## src/rtl/osr_train_tx_pkg.sv

```systemverilog
// Shared types and constants for the OSR transmit link trainer.
// The state encoding is fixed so that upset or unused codes (6, 7) decode back to Start.
package osr_train_pkg;

  typedef enum logic [2:0] {
    S_START   = 3'd0,
    S_OSR_RST = 3'd1,
    S_WRST    = 3'd2,
    S_TRAIN   = 3'd3,
    S_MARKER  = 3'd4,
    S_DATA    = 3'd5
  } state_e;

  localparam int STATE_W = 3;
  localparam int WCNT_W  = 3;
  localparam int TCNT_W  = 8;

  localparam int          DEF_WIDTH     = 12;
  localparam logic [11:0] DEF_TRAIN_PAT = 12'hFC0;
  localparam logic [11:0] DEF_MARK_PAT  = 12'h5A3;
  localparam logic [11:0] DEF_IDLE_PAT  = 12'h0F0;

endpackage

```

## src/rtl/osr_train_tx_if.sv

```systemverilog
// User-side word handshake and serializer-side outputs of the link trainer.
interface osr_train_tx_if #(
    parameter int WIDTH = 12
);
    import osr_train_pkg::*;

    // DIN is consumed on a rising edge where DIN_VLD && DIN_RDY; DIN_RDY never depends on DIN_VLD.
    logic             RETRAIN;
    logic [WIDTH-1:0] DIN;
    logic             DIN_VLD;
    logic             DIN_RDY;
    logic [WIDTH-1:0] DOUT;
    logic             OSR_RST;
    logic             TRAINING;
    logic             LINK_UP;
    state_e           STATE_DBG;

    modport master (
        output RETRAIN, DIN, DIN_VLD,
        input  DIN_RDY, DOUT, OSR_RST, TRAINING, LINK_UP, STATE_DBG
    );

    modport slave (
        input  RETRAIN, DIN, DIN_VLD,
        output DIN_RDY, DOUT, OSR_RST, TRAINING, LINK_UP, STATE_DBG
    );
endinterface

```

## src/rtl/osr_train_tx_vote.sv

```systemverilog
// Bitwise 2-of-3 majority voter used on every triplicated register.
module tmr_vote #(
    parameter int W = 1
) (
    input  logic [W-1:0] a_i,
    input  logic [W-1:0] b_i,
    input  logic [W-1:0] c_i,
    output logic [W-1:0] y_o
);
    assign y_o = (a_i & b_i) | (a_i & c_i) | (b_i & c_i);
endmodule

```

## src/rtl/osr_train_tx.sv

```systemverilog
// Transmit link trainer: serializer reset, training words, one marker, then user data.
// State, counters and outputs are held in three copies that all reload from voted values.
module osr_train_tx
    import osr_train_pkg::*;
#(
    parameter int               WIDTH      = DEF_WIDTH,
    parameter int               RST_CYC    = 5,
    parameter int               SYNC_WORDS = 64,
    parameter logic [WIDTH-1:0] TRAIN_PAT  = WIDTH'(DEF_TRAIN_PAT),
    parameter logic [WIDTH-1:0] MARK_PAT   = WIDTH'(DEF_MARK_PAT),
    parameter logic [WIDTH-1:0] IDLE_PAT   = WIDTH'(DEF_IDLE_PAT)
) (
    input  logic           CLK,
    input  logic           RST,
    osr_train_tx_if.slave  bus
);
    localparam logic [WCNT_W-1:0] WCNT_LAST = WCNT_W'(RST_CYC - 1);
    localparam logic [TCNT_W-1:0] TCNT_LAST = TCNT_W'(SYNC_WORDS - 1);

    (* keep = "true", preserve = "true" *) logic [STATE_W-1:0] state_q0, state_q1, state_q2;
    (* keep = "true", preserve = "true" *) logic [WCNT_W-1:0]  wcnt_q0, wcnt_q1, wcnt_q2;
    (* keep = "true", preserve = "true" *) logic [TCNT_W-1:0]  tcnt_q0, tcnt_q1, tcnt_q2;
    (* keep = "true", preserve = "true" *) logic [WIDTH-1:0]   dout_q0, dout_q1, dout_q2;
    (* keep = "true", preserve = "true" *) logic [2:0]         flags_q0, flags_q1, flags_q2;

    logic [STATE_W-1:0] state_vb;
    logic [WCNT_W-1:0]  wcnt_v;
    logic [TCNT_W-1:0]  tcnt_v;
    logic [WIDTH-1:0]   dout_v;
    logic [2:0]         flags_v;
    state_e             state_v;

    state_e             state_d;
    logic [WCNT_W-1:0]  wcnt_d;
    logic [TCNT_W-1:0]  tcnt_d;
    logic [WIDTH-1:0]   dout_d;
    logic [2:0]         flags_d;
    logic               rdy;

    tmr_vote #(.W(STATE_W)) u_vote_state (.a_i(state_q0), .b_i(state_q1), .c_i(state_q2), .y_o(state_vb));
    tmr_vote #(.W(WCNT_W))  u_vote_wcnt  (.a_i(wcnt_q0),  .b_i(wcnt_q1),  .c_i(wcnt_q2),  .y_o(wcnt_v));
    tmr_vote #(.W(TCNT_W))  u_vote_tcnt  (.a_i(tcnt_q0),  .b_i(tcnt_q1),  .c_i(tcnt_q2),  .y_o(tcnt_v));
    tmr_vote #(.W(WIDTH))   u_vote_dout  (.a_i(dout_q0),  .b_i(dout_q1),  .c_i(dout_q2),  .y_o(dout_v));
    tmr_vote #(.W(3))       u_vote_flags (.a_i(flags_q0), .b_i(flags_q1), .c_i(flags_q2), .y_o(flags_v));

    assign state_v = state_e'(state_vb);

    // Ready drops with RETRAIN so no word is consumed on the cycle that leaves Data.
    assign rdy = (state_v == S_DATA) && !bus.RETRAIN;

    always_comb begin
        state_d = S_START;
        unique case (state_v)
            S_START:   state_d = S_OSR_RST;
            S_OSR_RST: state_d = (wcnt_v == WCNT_LAST) ? S_WRST : S_OSR_RST;
            S_WRST:    state_d = S_TRAIN;
            S_TRAIN:   state_d = (bus.RETRAIN || tcnt_v != TCNT_LAST) ? S_TRAIN : S_MARKER;
            S_MARKER:  state_d = bus.RETRAIN ? S_TRAIN : S_DATA;
            S_DATA:    state_d = bus.RETRAIN ? S_TRAIN : S_DATA;
            default:   state_d = S_START;
        endcase

        wcnt_d = (state_v == S_OSR_RST) ? wcnt_v + WCNT_W'(1) : '0;
        tcnt_d = (state_v == S_TRAIN && !bus.RETRAIN) ? tcnt_v + TCNT_W'(1) : '0;

        // Outputs decode from the next state so they line up with it after the edge.
        dout_d = '0;
        unique case (state_d)
            S_WRST, S_TRAIN: dout_d = TRAIN_PAT;
            S_MARKER:        dout_d = MARK_PAT;
            S_DATA:          dout_d = (bus.DIN_VLD && rdy) ? bus.DIN : IDLE_PAT;
            default:         dout_d = '0;
        endcase

        flags_d = {state_d == S_OSR_RST, state_d == S_TRAIN, state_d == S_DATA};
    end

    always_ff @(posedge CLK or posedge RST) begin
        if (RST) begin
            state_q0 <= S_START;
            state_q1 <= S_START;
            state_q2 <= S_START;
            wcnt_q0  <= '0;
            wcnt_q1  <= '0;
            wcnt_q2  <= '0;
            tcnt_q0  <= '0;
            tcnt_q1  <= '0;
            tcnt_q2  <= '0;
            dout_q0  <= '0;
            dout_q1  <= '0;
            dout_q2  <= '0;
            flags_q0 <= '0;
            flags_q1 <= '0;
            flags_q2 <= '0;
        end else begin
            state_q0 <= state_d;
            state_q1 <= state_d;
            state_q2 <= state_d;
            wcnt_q0  <= wcnt_d;
            wcnt_q1  <= wcnt_d;
            wcnt_q2  <= wcnt_d;
            tcnt_q0  <= tcnt_d;
            tcnt_q1  <= tcnt_d;
            tcnt_q2  <= tcnt_d;
            dout_q0  <= dout_d;
            dout_q1  <= dout_d;
            dout_q2  <= dout_d;
            flags_q0 <= flags_d;
            flags_q1 <= flags_d;
            flags_q2 <= flags_d;
        end
    end

    assign bus.DIN_RDY   = rdy;
    assign bus.DOUT      = dout_v;
    assign bus.OSR_RST   = flags_v[2];
    assign bus.TRAINING  = flags_v[1];
    assign bus.LINK_UP   = flags_v[0];
    assign bus.STATE_DBG = state_v;
endmodule

```

## src/flat_wrapper.sv

```systemverilog
// flat-port wrapper written by rule: the top's interface ports become plain ports
module osr_train_tx_flat import osr_train_pkg::*;
#(
    parameter int               WIDTH      = DEF_WIDTH,
    parameter int               RST_CYC    = 5,
    parameter int               SYNC_WORDS = 64,
    parameter logic [WIDTH-1:0] TRAIN_PAT  = WIDTH'(DEF_TRAIN_PAT),
    parameter logic [WIDTH-1:0] MARK_PAT   = WIDTH'(DEF_MARK_PAT),
    parameter logic [WIDTH-1:0] IDLE_PAT   = WIDTH'(DEF_IDLE_PAT)
)
  (CLK, RST, bus_RETRAIN, bus_DIN, bus_DIN_VLD, bus_DIN_RDY, bus_DOUT, bus_OSR_RST, bus_TRAINING, bus_LINK_UP, bus_STATE_DBG);
  osr_train_tx_if #(.WIDTH(WIDTH)) bus_i ();
  input  logic CLK;
  input  logic RST;
  input wire logic [$bits(bus_i.RETRAIN)-1:0] bus_RETRAIN;
  input wire logic [$bits(bus_i.DIN)-1:0] bus_DIN;
  input wire logic [$bits(bus_i.DIN_VLD)-1:0] bus_DIN_VLD;
  output wire logic [$bits(bus_i.DIN_RDY)-1:0] bus_DIN_RDY;
  output wire logic [$bits(bus_i.DOUT)-1:0] bus_DOUT;
  output wire logic [$bits(bus_i.OSR_RST)-1:0] bus_OSR_RST;
  output wire logic [$bits(bus_i.TRAINING)-1:0] bus_TRAINING;
  output wire logic [$bits(bus_i.LINK_UP)-1:0] bus_LINK_UP;
  output wire logic [$bits(bus_i.STATE_DBG)-1:0] bus_STATE_DBG;
  assign bus_i.RETRAIN = bus_RETRAIN;
  assign bus_i.DIN = bus_DIN;
  assign bus_i.DIN_VLD = bus_DIN_VLD;
  assign bus_DIN_RDY = bus_i.DIN_RDY;
  assign bus_DOUT = bus_i.DOUT;
  assign bus_OSR_RST = bus_i.OSR_RST;
  assign bus_TRAINING = bus_i.TRAINING;
  assign bus_LINK_UP = bus_i.LINK_UP;
  assign bus_STATE_DBG = bus_i.STATE_DBG;
  osr_train_tx #(.WIDTH(WIDTH), .RST_CYC(RST_CYC), .SYNC_WORDS(SYNC_WORDS), .TRAIN_PAT(TRAIN_PAT), .MARK_PAT(MARK_PAT), .IDLE_PAT(IDLE_PAT)) u_core (.CLK(CLK), .RST(RST), .bus(bus_i));
endmodule
```

## config.mk

```make
export PLATFORM = ihp-sg13g2
export DESIGN_NAME = osr_train_tx_flat
export DESIGN_NICKNAME = d
export VERILOG_FILES = /design/src/rtl/osr_train_tx_pkg.sv /design/src/rtl/osr_train_tx_if.sv /design/src/rtl/osr_train_tx_vote.sv /design/src/rtl/osr_train_tx.sv /design/src/flat_wrapper.sv
export SDC_FILE = /design/constraint.sdc
export NUM_CORES = 1
export LEC_CHECK = 0
export BUFFER_PORTS_ARGS = -buffer_cell sg13g2_buf_2
export CAP_MARGIN = 10
export CORE_MARGIN = 20
export CORE_UTILIZATION = 45
export CTS_BUF_LIST = sg13g2_buf_8
export DETAILED_ROUTE_END_ITERATION = 7
export GPL_TIMING_DRIVEN = 0
export HOLD_SLACK_MARGIN = 0.06
export PLACE_DENSITY = 0.78
export SLEW_MARGIN = 0
export SYNTH_ARGS = -nofsm -noshare
export SYNTH_HDL_FRONTEND = slang
export SYNTH_SLANG_ARGS = --single-unit
```

## constraint.sdc

```tcl
create_clock -name CLK -period 1 [get_ports CLK]
set_input_delay 0.15 -clock CLK [delete_from_list [all_inputs] [get_ports CLK]]
set_output_delay 0.15 -clock CLK [all_outputs]
set_load 0.01 [all_outputs]
```

==> out/qor.csv, run 1 <==
metric,value,unit
status,finished with violations,
violated checks,setup timing,
DRT antenna net count,0,
Total Wirelength,4410,um
final hold violation count,0,
PD cells,881,nW/um2
cells along the critical path,"and4_2, and4_2, buf_1, a21oi_1, a21o_1",
Reg area,1430,um2
Metal2 wire length,2490,um
root buf cell,buf_8,
1st-pass router iterations,5,
initial antenna violation count,0,
DP HPWL,3070,um
per-cell routed wire length,24.5,um
# setup viols final,4,
CTS sink count,29,
Reg2Reg Capture Point,u_core.state_q0[0],
Max Buffers Root-to-Sink,2,
# Taps,0,
Syn. warnings,1,
Post-Syn Nets,135,
WP data required,1.05,ns
I/O Buffers,34,
Hold Path Stages,2,
fraction of layout cells with a size suffix above 1,33.3,%
die width,111,um
Final Max Tran Viols,0,
Syn Area/Cell,19.0,um2
Critical Path Source Type,register,
hold_sp,bus_DIN[2],
Max Clk Rate,983,MHz
CTS tree,built,
Min Hold Slack,0.136,ns
vias in the first global route,996,
clk slew on worst S/H paths,0.02,ns
area grow syn2layout,30.1,%
Avg Vias per Cell,5.59,
die area,12300,um2
most frequent cell on the critical path,and4_2,
row count,18,
fill cell count,234,
core area,4800,um2
max-fanout violation count,0,
Setup CP Type,register to register,
Critical Path Stages,5,
final setup margin,-0.0169,ns
Worst-Margin Slew,0.238,ns
CP max FO,4,
Ports,35,
Metal3 WL,1750,um
Ant. Diodes,0,
Worst Path Arrival,1.06,ns
largest net degree at the start of global routing,9,
placed cell count,160,
reg2reg path depth,5,
top sig layer,Metal4,
footprint of the multi-input gates,722,um2
CP Capture Type,register,
cells after synthesis,119,
DR WL Metal4,170,um
first-pass GRT wire length,6700,um
delay of the slowest cell on the worst path,0.21,ns
Starting Density,47.2,%
worst skew pair latency,0.16,ns
crit path max-delay cell type,and4_2,
Num CTS Buffers,9,
max capacitance violation total,0,
Final period util,102,%
Final Net Count,195,
via count,1007,
worst vdd ir,4550,uV
WP buf/inv,1,
reg2reg start,u_core.tcnt_q0[1],
gp weighted congestion,0.519,
Hold Crit Endpoint,u_core.dout_q0[2],
"CP delay by family, top",simple AND/OR/NAND/NOR gates,
Initial DRC Count,83,
Total GRT Usage,5.22,%
cts hold-fix bufs,0,
CTS H-tree lvls,3,
P_leak,138,nW
r2r setup slk,-0.02,ns
Post-Syn Area,2260,um2
Clock Skews,0.00340,ns
final core occ,61.4,%
GR Overflow Total,0,
Finished Layout Cells,180,
CP startpoint,u_core.tcnt_q0[1],
Design Power,2.59,mW
crit path time final,1.02,ns
RSZ-0062 raised after global routing,yes,
Slew headroom,90.5,%
HP Class,input port to register,
DR DRC count,0,
die height,111,um
==> report_power, final <==
group / switching [mW] / internal [mW]
clock network: 0.328 / 0.667
logic: 0.0342 / 0.0265
registers: 0.00645 / 1.53
total: 0.368 / 2.23
==> per-stage QoR <==
| stage | TNS, ns | worst slack (ns) | cell area (um2) |
|---|---|---|---|
| after global placement | -1.93 | -0.0663 | 2570 |
| after floorplan | 0 | 0.0356 | 2260 |
| after detailed placement | -0.148 | -0.0580 | 2620 |
| after CTS | 0 | 0.00558 | 2890 |
| after global routing | -0.185 | -0.0351 | 2950 |
| final | -0.0487 | -0.0169 | 2950 |
==> registers in the layout, indices dropped and copies added (netlist names) <==
name	flops
u_core.dout_q0	12
u_core.tcnt_q0	8
u_core.flags_q0	3
u_core.state_q0	3
u_core.wcnt_q0	3
==> area by class of cell <==
class	instances	area share, %
plain buffers	15	3.69
clock buffers	9	7.20
clock inverters	3	0.554
inverters	6	1.11
multi-input cells	69	24.5
flip-flops and latches	29	48.5
repair buffers	49	14.5
==> layout by cell type, fill, tap and decap left out, types with 6 or more instances in the layout <==
master,instances
nor2_1,14
inv_1,9
buf_2,39
dfrbpq_1,25
xor2_1,6
and2_1,6
nand2_1,6
buf_1,25
a21o_1,8
buf_8,9
==> worst max-delay path by stage <==
stage	endpoint	slack (ns)
floorplan	u_core.dout_q0[11]	0.04
global placement	u_core.wcnt_q0[2]	-0.07
detailed placement	u_core.dout_q0[11]	-0.06
CTS	u_core.dout_q0[9]	0.006
global route	u_core.state_q0[0]	-0.04
finish	u_core.state_q0[0]	-0.02
==> metal layers <==
metal	up-vias	track usage [%]
Metal5	-	0
Metal4	0	0.237
Metal3	28	6.63
Metal2	453	15.2
Metal1	526	-
==> worst register-to-register path, delay by kind of cell (launching register included) <==
family / cells / stage delay, ns
buffers and inverters: 1 / 0.10
AOI/OAI and AO/OA: 2 / 0.21
DFF: 1 / 0.20
and+or+nand+nor: 2 / 0.41
==> repair_timing <==
item,4_1_cts,5_1_grt
setup buffers,3,5
endpoints found under the setup margin,10,16
resized for setup,7,5
pin swaps,2,2
Note: power is estimated with default switching activity, not from simulation.
==> inputs of run 2 (changes only) <==
CELL_PAD_IN_SITES_DETAIL_PLACEMENT = 1   (was unset)
CELL_PAD_IN_SITES_GLOBAL_PLACEMENT = 1   (was unset)
CORE_UTILIZATION = 43   (was 45)
CTS_BUF_LIST = sg13g2_buf_4   (was sg13g2_buf_8)
PLACE_DENSITY = 0.88   (was 0.78)
clock period = 1.1 ns   (was 1 ns; I/O delays follow)
==> run 2 against run 1 <==
The run now ends clean. Largest power group unchanged. Cell area fell by 4.5%. Flip-flop and latch count did not move. Worst setup slack improved by 0.071 ns. Critical endpoint is now u_core.dout_q0[11]. Critical path type unchanged. Die area rose by 3.0%.
==> out/qor.csv, run 2 (synthesized netlist as in run 1, its figures left out) <==
metric,value,unit,change
root buf cell,buf_4,,was buf_8
Reg2Reg Capture Point,u_core.dout_q0[11],,was u_core.state_q0[0]
CTS sink count,29,,unchanged
initial antenna violation count,0,,unchanged
GR Overflow Total,0,,unchanged
WP data required,1.20,ns,was 1.05 ns
Max Buffers Root-to-Sink,2,,unchanged
Min Hold Slack,0.100,ns,was 0.136 ns
Worst-Margin Slew,0.301,ns,was 0.238 ns
fill cell count,326,,was 234
DP HPWL,3370,um,was 3070 um
Hold Crit Endpoint,u_core.dout_q0[3],,was u_core.dout_q0[2]
PD cells,711,nW/um2,was 881 nW/um2
Ports,35,,unchanged
vias in the first global route,1032,,was 996
hold_sp,bus_DIN[3],,was bus_DIN[2]
# setup viols final,0,,was 4
grt peak-use layer,Metal2,,unchanged
DRT antenna net count,0,,unchanged
worst vdd ir,14500,uV,was 4550 uV
Metal3 GRT Util,6.66,%,was 6.63%
Initial DRC Count,64,,was 83
DR DRC count,0,,unchanged
core area,4900,um2,was 4800 um2
per-cell routed wire length,25.6,um,was 24.5 um
max reg flops,12,,unchanged
Final Max Tran Viols,0,,unchanged
post-placement cell area,2620,um2,unchanged
Slew headroom,88.0,%,was 90.5%
Hold Path Stages,2,,unchanged
Ant. Diodes,0,,unchanged
Setup CP Type,register to register,,unchanged
P_leak,129,nW,was 138 nW
row count,18,,unchanged
Total Wirelength,4450,um,was 4410 um
CP Capture Type,register,,unchanged
Avg Vias per Cell,5.46,,was 5.59
Final Net Count,189,,was 195
Final period util,95.1,%,was 102%
area grow syn2layout,24.3,%,was 30.1%
worst skew pair latency,0.21,ns,was 0.16 ns
clk slew on worst S/H paths,0.04,ns,was 0.02 ns
crit path time final,1.05,ns,was 1.02 ns
Metal4 GRT Util,0,%,was 0.237%
RSZ-0062 raised after global routing,no,,was yes
footprint of the multi-input gates,717,um2,was 722 um2
Max Clk Rate,956,MHz,was 983 MHz
Clock Skews,0.00205,ns,was 0.00340 ns
Top reg by flops,u_core.dout_q0,,unchanged
largest net degree at the start of global routing,9,,unchanged
most frequent cells in the layout,"buf_2, dfrbpq_1, buf_1, nor2_1, buf_4",,"was buf_2, buf_1, dfrbpq_1, nor2_1"
1st-pass router iterations,4,,was 5
final hold violation count,0,,unchanged
fraction of layout cells with a size suffix above 1,31.6,%,was 33.3%
CTS tree,built,,unchanged
reg2reg start,u_core.tcnt_q0[2],,was u_core.tcnt_q0[1]
via count,950,,"was 1,007"
status,"complete, no violations",,was finished with violations
r2r setup slk,0.05,ns,was -0.02 ns
CP max FO,4,,unchanged
Num CTS Buffers,9,,unchanged
reg2reg path depth,4,,was 5
max capacitance violation total,0,,unchanged
Regs by FF count,"u_core.dout_q0 x12, u_core.tcnt_q0 x8",,unchanged
Critical Path Source Type,register,,unchanged
first-pass GRT wire length,6850,um,was 6700 um
die area,12700,um2,"was 12,300 um2"
I/O Buffers,34,,unchanged
# Taps,0,,unchanged
Starting Density,46.2,%,was 47.2%
CTS H-tree lvls,3,,unchanged
"most common cell after layout, fill and taps aside",buf_2,,unchanged
HP Class,input port to register,,unchanged
die height,113,um,was 111 um
Reg area,1430,um2,unchanged
gp weighted congestion,0.471,,was 0.519
die width,113,um,was 111 um
grt Metal2 use,15.4,%,was 15.2%
Total GRT Usage,5.21,%,was 5.22%
fin area,2810,um2,was 2950 um2
Worst Path Arrival,1.14,ns,was 1.06 ns
cts hold-fix bufs,0,,unchanged
max-fanout violation count,0,,unchanged
==> run 2: cell types whose count changed in the layout (fill, tap and decap cells not counted) <==
cell and delta:
a21oi_1 +1, a21oi_2 -1, buf_1 -2, buf_2 -5, buf_4 +10, buf_8 -9
==> run 2: repair_timing <==
item	CTS	global route
gates resized for setup	2	8
pin swaps	2	1
setup buffers	2	0
setup endpoints to repair	3	5
==> run 2: through the flow <==
step | power (mW) | utilization, % | TNS, ns | worst slack [ns] | std cells
final | 2.00 | 57.4 | 0 | 0.0544 | 174
after global routing | 2.06 | 57.4 | 0 | 0.00825 | 174
after CTS | 2.01 | 57.0 | 0 | 0.00110 | 174
after detailed placement | 1.46 | 53.6 | -0.0167 | -0.0131 | 160
after global placement | 1.45 | 52.5 | -0.0276 | -0.00305 | 153
after floorplan | 1.43 | - | 0 | 0.136 | 119
==> run 2: worst max-delay path, stage by stage, from the launching register on <==
cell and delay, ns:
dfrbpq_1 0.21, and4_2 0.20, and4_2 0.22, a221oi_1 0.15, a21o_1 0.15
==> run 2: final cells by class <==
class | count | area share, %
Multi-Input combinational cell | 69 | 25.5
Timing Repair Buffer | 43 | 13.5
Buffer | 15 | 3.87
Clock inverter | 3 | 0.580
Clock buffer | 9 | 4.64
Sequential cell | 29 | 50.7
Inverter | 6 | 1.16
==> run 2: per-layer routing <==
metal / share of wire, % / vias up / wire [um]
Metal5: 0 / - / 0
Metal4: 0.54 / 0 / 24
Metal3: 39 / 7 / 1720
Metal2: 61 / 436 / 2700
Metal1: - / 507 / -
==> run 2: worst max-delay path by stage <==
stage                       startpoint                 end  slack [ns]
floorplan            u_core.tcnt_q0[0]  u_core.dout_q0[11]        0.14
global placement                   RST   u_core.dout_q0[3]      -0.003
finish               u_core.tcnt_q0[2]  u_core.dout_q0[11]        0.05
global route         u_core.tcnt_q0[2]   u_core.dout_q0[9]       0.008
detailed placement   u_core.tcnt_q0[0]  u_core.dout_q0[11]       -0.01
CTS                 u_core.state_q0[2]         bus_DIN_RDY       0.001
==> run 2: report_power, final <==
| part | switching [mW] | internal, mW |
|---|---|---|
| Clock | 0.244 | 0.306 |
| Sequential | 0.00597 | 1.39 |
| Combinational | 0.0312 | 0.0241 |
